--- config.mk ---
export PLATFORM = ihp-sg13g2
export DESIGN_NAME = uart_fifo_bus
export DESIGN_NICKNAME = d
export VERILOG_FILES = /design/src/rtl/uart_pkg.sv /design/src/rtl/uart_sync_fifo.sv /design/src/rtl/uart_fifo_bus.sv
export SDC_FILE = /design/constraint.sdc
export NUM_CORES = 1
export LEC_CHECK = 0
export BUFFER_PORTS_ARGS = -buffer_cell sg13g2_buf_2
export CORE_MARGIN = 22
export CORE_UTILIZATION = 57
export CTS_BUF_LIST = sg13g2_buf_8
export DETAILED_ROUTE_END_ITERATION = 16
export PLACE_DENSITY = 0.83
export SYNTH_ARGS = -nofsm -noshare
export SYNTH_HDL_FRONTEND = slang
export SYNTH_SLANG_ARGS = --single-unit
--- constraint.sdc ---
create_clock -name clk -period 2 [get_ports clk]
set_input_delay 0.2 -clock clk [delete_from_list [all_inputs] [get_ports clk]]
set_output_delay 0.2 -clock clk [all_outputs]
set_load 0.02 [all_outputs]
--- src/rtl/uart_pkg.sv ---
// Shared constants for the UART bus peripheral: register map, bit positions,
// engine state encodings and the divisor floor.
package uart_pkg;

    // Word register indices on the peripheral bus
    localparam logic [2:0] ADDR_STATUS = 3'd0;
    localparam logic [2:0] ADDR_CTRL   = 3'd1;
    localparam logic [2:0] ADDR_DIV    = 3'd2;
    localparam logic [2:0] ADDR_CLEAR  = 3'd3;
    localparam logic [2:0] ADDR_TXDATA = 3'd4;
    localparam logic [2:0] ADDR_RXDATA = 3'd5;

    // STATUS bit positions
    localparam int ST_TX_FULL     = 0;
    localparam int ST_TX_EMPTY    = 1;
    localparam int ST_RX_EMPTY    = 2;
    localparam int ST_RX_FULL     = 3;
    localparam int ST_RX_OVERRUN  = 4;
    localparam int ST_FRAME_ERR   = 5;
    localparam int ST_TX_OVERFLOW = 6;
    localparam int ST_TX_BUSY     = 7;

    // CTRL bit positions
    localparam int CTRL_TX_EN     = 0;
    localparam int CTRL_RX_EN     = 1;
    localparam int CTRL_RX_IRQ_EN = 2;
    localparam int CTRL_TX_IRQ_EN = 3;

    // CLEAR bit positions
    localparam int CLR_RX_OVERRUN  = 0;
    localparam int CLR_FRAME_ERR   = 1;
    localparam int CLR_TX_OVERFLOW = 2;
    localparam int CLR_TX_FLUSH    = 3;
    localparam int CLR_RX_FLUSH    = 4;

    // Shortest usable bit period; smaller programmed divisors are raised to this
    localparam int MIN_DIV = 4;

    typedef enum logic [1:0] {
        TX_IDLE, TX_START, TX_DATA, TX_STOP
    } tx_state_t;

    typedef enum logic [2:0] {
        RX_IDLE, RX_START, RX_DATA, RX_STOP, RX_WAIT_HIGH
    } rx_state_t;

endpackage

--- src/rtl/uart_sync_fifo.sv ---
// Show-ahead synchronous FIFO with flush; used for both the TX and RX queues.
module uart_sync_fifo #(
    parameter int WIDTH = 8,
    parameter int DEPTH = 16
) (
    input  logic                   clk,
    input  logic                   rst,
    input  logic                   push,
    input  logic                   pop,
    input  logic                   flush,
    input  logic [WIDTH-1:0]       din,
    output logic [WIDTH-1:0]       dout,
    output logic                   full,
    output logic                   empty,
    output logic [$clog2(DEPTH):0] count
);
    localparam int AW = $clog2(DEPTH);
    localparam int CW = AW + 1;

    logic [WIDTH-1:0] mem [DEPTH];
    logic [AW-1:0]    rd_ptr;
    logic [AW-1:0]    wr_ptr;
    logic             do_push;
    logic             do_pop;

    assign full  = (count == CW'(DEPTH));
    assign empty = (count == '0);
    assign dout  = mem[rd_ptr];

    // Accept a push into a full FIFO only when a pop frees a slot the same cycle
    // NOTE: every signal written in always_comb is assigned on all paths, so no latch is inferred.
    always_comb begin
        do_push = push && (!full || pop);
        do_pop  = pop && !empty;
    end

    // Storage write; flush discards whatever arrives alongside it
    // NOTE: the storage array has no reset; pointers and count alone define its contents.
    always_ff @(posedge clk) begin
        if (do_push && !flush) begin
            mem[wr_ptr] <= din;
        end
    end

    // Pointer and occupancy tracking; flush wins over push and pop
    // NOTE: sequential state uses non-blocking assignments so all flops update together.
    always_ff @(posedge clk) begin
        if (rst || flush) begin
            rd_ptr <= '0;
            wr_ptr <= '0;
            count  <= '0;
        end else begin
            if (do_push) wr_ptr <= wr_ptr + AW'(1);
            if (do_pop)  rd_ptr <= rd_ptr + AW'(1);
            case ({do_push, do_pop})
                2'b10:   count <= count + CW'(1);
                2'b01:   count <= count - CW'(1);
                default: count <= count;
            endcase
        end
    end

endmodule

--- src/rtl/uart_fifo_bus.sv ---
// Memory-mapped 8N1 UART with TX/RX FIFOs, programmable divisor, sticky
// error flags and a level interrupt.
module uart_fifo_bus
    import uart_pkg::*;
#(
    parameter int FIFO_DEPTH = 16,
    parameter int DIV_W      = 16,
    parameter int DIV_RESET  = 217
) (
    input  logic        clk,
    input  logic        rst,
    input  logic        ce,
    input  logic        we,
    input  logic [2:0]  addr,
    input  logic [31:0] din,
    output logic [31:0] dout,
    input  logic        RxD,
    output logic        TxD,
    output logic        irq
);
    localparam int CW = $clog2(FIFO_DEPTH) + 1;

    logic [3:0]       ctrl;
    logic [DIV_W-1:0] div_reg, div_eff;
    logic             rx_overrun, frame_err, tx_overflow;
    logic [4:0]       clr;
    logic [31:0]      status;
    logic             wr, rd, unused_din;

    logic             tx_push, tx_pop, tx_flush, tx_full, tx_empty;
    logic [7:0]       tx_head;
    logic [CW-1:0]    tx_count;
    logic             rx_push, rx_pop, rx_flush, rx_full, rx_empty;
    logic [7:0]       rx_head;
    logic [CW-1:0]    rx_count;

    tx_state_t        tx_state, tx_next;
    logic [DIV_W-1:0] tx_div, tx_cnt;
    logic [2:0]       tx_bit;
    logic [7:0]       tx_shift;
    logic             tx_tick, tx_start;

    rx_state_t        rx_state, rx_next;
    logic             rx_s1, rx_s2, rx_prev;
    logic [DIV_W-1:0] rx_div, rx_cnt;
    logic [2:0]       rx_bit;
    logic [7:0]       rx_shift;
    logic             rx_sample, rx_bad_stop;

    assign unused_din = ^din;

    uart_sync_fifo #(.WIDTH(8), .DEPTH(FIFO_DEPTH)) u_tx_fifo (
        .clk(clk), .rst(rst), .push(tx_push), .pop(tx_pop), .flush(tx_flush),
        .din(din[7:0]), .dout(tx_head), .full(tx_full), .empty(tx_empty), .count(tx_count)
    );

    uart_sync_fifo #(.WIDTH(8), .DEPTH(FIFO_DEPTH)) u_rx_fifo (
        .clk(clk), .rst(rst), .push(rx_push), .pop(rx_pop), .flush(rx_flush),
        .din(rx_shift), .dout(rx_head), .full(rx_full), .empty(rx_empty), .count(rx_count)
    );

    // Bus strobe decode and the effective (floored) bit period
    always_comb begin
        wr       = ce & we;
        rd       = ce & ~we;
        tx_push  = wr && (addr == ADDR_TXDATA);
        rx_pop   = rd && (addr == ADDR_RXDATA);
        clr      = (wr && (addr == ADDR_CLEAR)) ? din[4:0] : 5'd0;
        tx_flush = clr[CLR_TX_FLUSH];
        rx_flush = clr[CLR_RX_FLUSH];
        div_eff  = (div_reg < DIV_W'(MIN_DIV)) ? DIV_W'(MIN_DIV) : div_reg;
    end

    // TX next state: a frame starts (and pops) from IDLE or straight out of STOP
    always_comb begin
        tx_tick  = (tx_cnt == tx_div - DIV_W'(1));
        tx_start = ctrl[CTRL_TX_EN] && !tx_empty && !tx_flush;
        tx_next  = tx_state;
        tx_pop   = 1'b0;
        case (tx_state)
            TX_IDLE:  if (tx_start) begin tx_next = TX_START; tx_pop = 1'b1; end
            TX_START: if (tx_tick) tx_next = TX_DATA;
            TX_DATA:  if (tx_tick && tx_bit == 3'd7) tx_next = TX_STOP;
            TX_STOP:  if (tx_tick) begin
                          tx_next = tx_start ? TX_START : TX_IDLE;
                          tx_pop  = tx_start;
                      end
            default:  tx_next = TX_IDLE;
        endcase
    end

    // TX datapath: bit timer, shifter, and registered line driver
    always_ff @(posedge clk) begin
        if (rst) begin
            tx_state <= TX_IDLE;
            tx_cnt   <= '0;
            tx_bit   <= '0;
            tx_shift <= '0;
            tx_div   <= DIV_W'(DIV_RESET);
            TxD      <= 1'b1;
        end else begin
            tx_state <= tx_next;
            if (tx_pop) begin
                tx_shift <= tx_head;
                tx_div   <= div_eff;
                tx_cnt   <= '0;
                tx_bit   <= '0;
            end else if (tx_state != TX_IDLE) begin
                tx_cnt <= tx_tick ? '0 : tx_cnt + DIV_W'(1);
                if (tx_state == TX_DATA && tx_tick) begin
                    tx_shift <= tx_shift >> 1;
                    tx_bit   <= tx_bit + 3'd1;
                end
            end
            case (tx_state)
                TX_START: TxD <= 1'b0;
                TX_DATA:  TxD <= tx_shift[0];
                default:  TxD <= 1'b1;
            endcase
        end
    end

    // RX next state: half-period start check, then one sample per bit period
    always_comb begin
        rx_next     = rx_state;
        rx_push     = 1'b0;
        rx_bad_stop = 1'b0;
        rx_sample   = (rx_state == RX_START) ? (rx_cnt == (rx_div >> 1))
                                             : (rx_cnt == rx_div - DIV_W'(1));
        if (!ctrl[CTRL_RX_EN]) begin
            rx_next = RX_IDLE;
        end else begin
            case (rx_state)
                RX_IDLE:      if (rx_prev && !rx_s2) rx_next = RX_START;
                RX_START:     if (rx_sample) rx_next = rx_s2 ? RX_IDLE : RX_DATA;
                RX_DATA:      if (rx_sample && rx_bit == 3'd7) rx_next = RX_STOP;
                RX_STOP:      if (rx_sample) begin
                                  rx_push     = rx_s2;
                                  rx_bad_stop = !rx_s2;
                                  rx_next     = rx_s2 ? RX_IDLE : RX_WAIT_HIGH;
                              end
                RX_WAIT_HIGH: if (rx_s2) rx_next = RX_IDLE;
                default:      rx_next = RX_IDLE;
            endcase
        end
    end

    // RX datapath: line synchroniser, edge history, bit timer and shifter
    always_ff @(posedge clk) begin
        if (rst) begin
            rx_s1    <= 1'b1;
            rx_s2    <= 1'b1;
            rx_prev  <= 1'b1;
            rx_state <= RX_IDLE;
            rx_cnt   <= '0;
            rx_bit   <= '0;
            rx_shift <= '0;
            rx_div   <= DIV_W'(DIV_RESET);
        end else begin
            rx_s1    <= RxD;
            rx_s2    <= rx_s1;
            rx_prev  <= rx_s2;
            rx_state <= rx_next;
            if (rx_state == RX_IDLE) begin
                rx_cnt <= '0;
                rx_bit <= '0;
                rx_div <= div_eff;
            end else begin
                rx_cnt <= rx_sample ? '0 : rx_cnt + DIV_W'(1);
                if (rx_state == RX_DATA && rx_sample) begin
                    rx_shift <= {rx_s2, rx_shift[7:1]};
                    rx_bit   <= rx_bit + 3'd1;
                end
            end
        end
    end

    // STATUS word assembled from live FIFO/engine state and sticky flags
    always_comb begin
        status                 = '0;
        status[ST_TX_FULL]     = tx_full;
        status[ST_TX_EMPTY]    = tx_empty;
        status[ST_RX_EMPTY]    = rx_empty;
        status[ST_RX_FULL]     = rx_full;
        status[ST_RX_OVERRUN]  = rx_overrun;
        status[ST_FRAME_ERR]   = frame_err;
        status[ST_TX_OVERFLOW] = tx_overflow;
        status[ST_TX_BUSY]     = (tx_state != TX_IDLE);
        status[15:8]           = 8'(rx_count);
        status[23:16]          = 8'(tx_count);
    end

    // Control registers, sticky flags (set beats clear), read port and irq
    always_ff @(posedge clk) begin
        if (rst) begin
            ctrl        <= 4'h3;
            div_reg     <= DIV_W'(DIV_RESET);
            rx_overrun  <= 1'b0;
            frame_err   <= 1'b0;
            tx_overflow <= 1'b0;
            dout        <= '0;
            irq         <= 1'b0;
        end else begin
            if (wr && addr == ADDR_CTRL) ctrl    <= din[3:0];
            if (wr && addr == ADDR_DIV)  div_reg <= din[DIV_W-1:0];

            if (rx_push && rx_full && !rx_pop && !rx_flush) rx_overrun <= 1'b1;
            else if (clr[CLR_RX_OVERRUN])                   rx_overrun <= 1'b0;
            if (rx_bad_stop)                                frame_err <= 1'b1;
            else if (clr[CLR_FRAME_ERR])                    frame_err <= 1'b0;
            if (tx_push && tx_full && !tx_pop && !tx_flush) tx_overflow <= 1'b1;
            else if (clr[CLR_TX_OVERFLOW])                  tx_overflow <= 1'b0;

            if (rd) begin
                case (addr)
                    ADDR_STATUS: dout <= status;
                    ADDR_CTRL:   dout <= 32'(ctrl);
                    ADDR_DIV:    dout <= 32'(div_reg);
                    ADDR_RXDATA: dout <= rx_empty ? 32'd0 : 32'(rx_head);
                    default:     dout <= 32'd0;
                endcase
            end

            irq <= (ctrl[CTRL_RX_IRQ_EN] & (~rx_empty | rx_overrun | frame_err))
                 | (ctrl[CTRL_TX_IRQ_EN] & tx_empty);
        end
    end

endmodule

==> results.cfg <==
[cts]
cts_buffer_depth = 3
htree_num_levels = 3
cts-buffers-inserted = 63
clkLatencyLatePin_ns = 0.31
cts_tree = built
root_buffer = buf_8
clk_pin_slew_ns = 0.03
clock-sinks = 430

[run_status]
status = complete, but fails checks
failed_checks = negative setup slack

[yosys]
synth_cell_types = 35
synth.avg_cell_area_um2 = 20.67
ys.flop_type = dfrbpq_1
syn_inst = 1929
ys_seq_area_share_pct = 52.83
synth_area_leaders = dfrbpq_1 (53%), mux2_1 (14%), mux4_1 (7.6%)
synth_seq_cells = 430
yosys_warnings = 1
yosys.area.top_type = dfrbpq_1
yosysMostFrequentCell = dfrbpq_1
synth_top_area_share_pct = 52.83
synth_common_cells = dfrbpq_1 (430), mux2_1 (298), buf_1 (187), nor2_1 (141), nand2_1 (89)
netlist_area_mm2 = 0.03988

[pwr]
leakage_nw = 1717
powerDensity_mw_per_mm2 = 402.5
p_total_w = 0.01863
vdd_ir_drop_max_mv = 8.295

[detailed_routing]
routed_wl_um = 70230
drc = 0
first_pass_iters = 5
postRouteAntennaNets = 0
vias = 15270
drtIter0Drc = 916
wire_per_inst_um = 27.76
vias_per_cell = 6.036

[finish]
area_growth_pct = 16.11
final_layout_size_suffix_gt1_share_pct = 10.91
seqCellArea_mm2 = 0.02107
largestRegisters = u_rx_fifo.mem: 128 flops, u_tx_fifo.mem: 128 flops, dout: 21 flops
multiInputGateArea_mm2 = 0.01659
nets = 2569
antenna_cells = 0
n_fill_cell = 2939

[global_routing]
grt_pass1_vias = 15740
antenna_found_initial = 0
grt_usage_pct = 9.505
grt_pass1_wl_um = 108600
grt_start_max_net_pins = 9
overflow = 0

[sta]
post-route-min-period_ns = 2.276
hold_viol = 0
fin_ws_ns = -0.2757
worst_slew_pin_slew_ns = 0.4153
fin_skew_ns = 0.01236
drv_fanout = 0
rsz0062_at_grt = true
slew_headroom_pct = 83.44
drv_slew = 0
fin_crit_sh_pct = 113.8
holdWs_ns = 0.06017
fmax_mhz = 439.4
setup_violations = 281

[placed_design]
dp_worst_setup_slack_ns = -0.2401
dp_hpwl_um = 53880
io_buffers = 46
routabilityCongestion = 0.5158

[setup_path]
cp_max_fo = 8
crit_type = reg -> reg
arrival_ns = 2.46
cp.required_ns = 2.18
cp-end-kind = register
crit_path_start_kind = register

[floorplanning]
num_tap_cells = 0
die_h_um = 308.5
rows = 69
core-area_mm2 = 0.06886
dieArea_mm2 = 0.09517
die_x_um = 308.5
start_util_pct = 57.91
io_pins = 74

[run]
drv_cap = 0

[worst_hold_path]
hold_path.class = in -> reg
[critical path: stages, from the launching register on]
cell,delay [ns]
dfrbpq_1,0.18
or4_1,0.24
buf_1,0.10
nor3_2,0.15
buf_1,0.13
nor4_1,0.05
a221oi_1,0.17
nor3_2,0.11
a221oi_1,0.31
buf_8,0.16
or4_1,0.17
buf_2,0.12
nor2_2,0.04
buf_8,0.10
mux2_1,0.13
[layer usage]
| layer | up-vias | GRT usage [%] | wire length, um |
|---|---|---|---|
| Metal3 | 453 | 13.87 | 28350 |
| Metal4 | 10 | 0.6080 | 3299 |
| Metal2 | 6937 | 24.77 | 38550 |
| Metal5 | - | 0 | 41 |
| Metal1 | 7872 | - | - |
[what timing repair did]
item / in CTS / in global routing
endpoints found under the setup margin: 294 / 336
setup buffers: 21 / 16
pin swaps: 31 / 56
resized for setup: 36 / 80
hold buffers: 0 / 0
hold endpoints to repair: 0 / 0
[power by group]
part | internal, W | switching (W)
logic | 0.00107 | 0.00104
clock network | 0.00239 | 0.00205
registers | 0.0119 | 0.000143
[per-stage QoR]
step           cells  setup TNS (ns)  utilization [%]  instance area, um2
2_1_floorplan   2368          -14.19                -               43380
5_1_grt         2530          -90.51            67.24               46300
3_5_place_dp    2431          -49.73            63.62               43810
3_3_place_gp    2431          -37.38            63.62               43810
4_1_cts         2517          -30.24            66.48               45780
6_report        2530          -54.97            67.24               46300
[area by class of cell]
cell class	count	share of cell area, %
clock buffer	65	3.312
clock inverter	1	0.01568
inverter	64	0.7524
multi-input combinational	1173	35.84
sequential	430	45.50
tie	441	6.913
timing repair buffer	356	7.669
[cells in the final DEF, fill, tap and decap left out, drive strengths merged, types with 34 or more instances in the layout]
cell type / instances
o21ai: 38
buf: 421
mux2: 298
nand4: 35
tiehi: 430
inv: 65
nor2: 142
mux4: 80
dfrbpq: 430
nand3: 41
nor2b: 46
nand2: 89
xnor2: 50
nor3: 34
a21oi: 79
[final timing paths]
check | to | from | slack [ns] | cells after the start
setup / recovery | u_tx_fifo.mem[4][2] | tx_div[5] | -0.28 | 14
hold / removal | div_reg[9] | din[9] | 0.06 | 3
setup reg to reg | u_tx_fifo.mem[4][2] | tx_div[5] | -0.28 | 14
hold reg to reg | rx_s2 | rx_s1 | 0.29 | 1
[kinds of logic after synthesis]
kind of cell              Yosys count  synth area share (%)
muxes                             378                 21.20
xor gates and xnor gates           82                 2.985
AOI/OAI and AO/OA                 186                 4.848
buffers and inverters             324                 6.320
and+or+nand+nor                   527                 11.78
other                               2               0.03640
DFF                               430                 52.83
(Power assumes the default switching activity.)
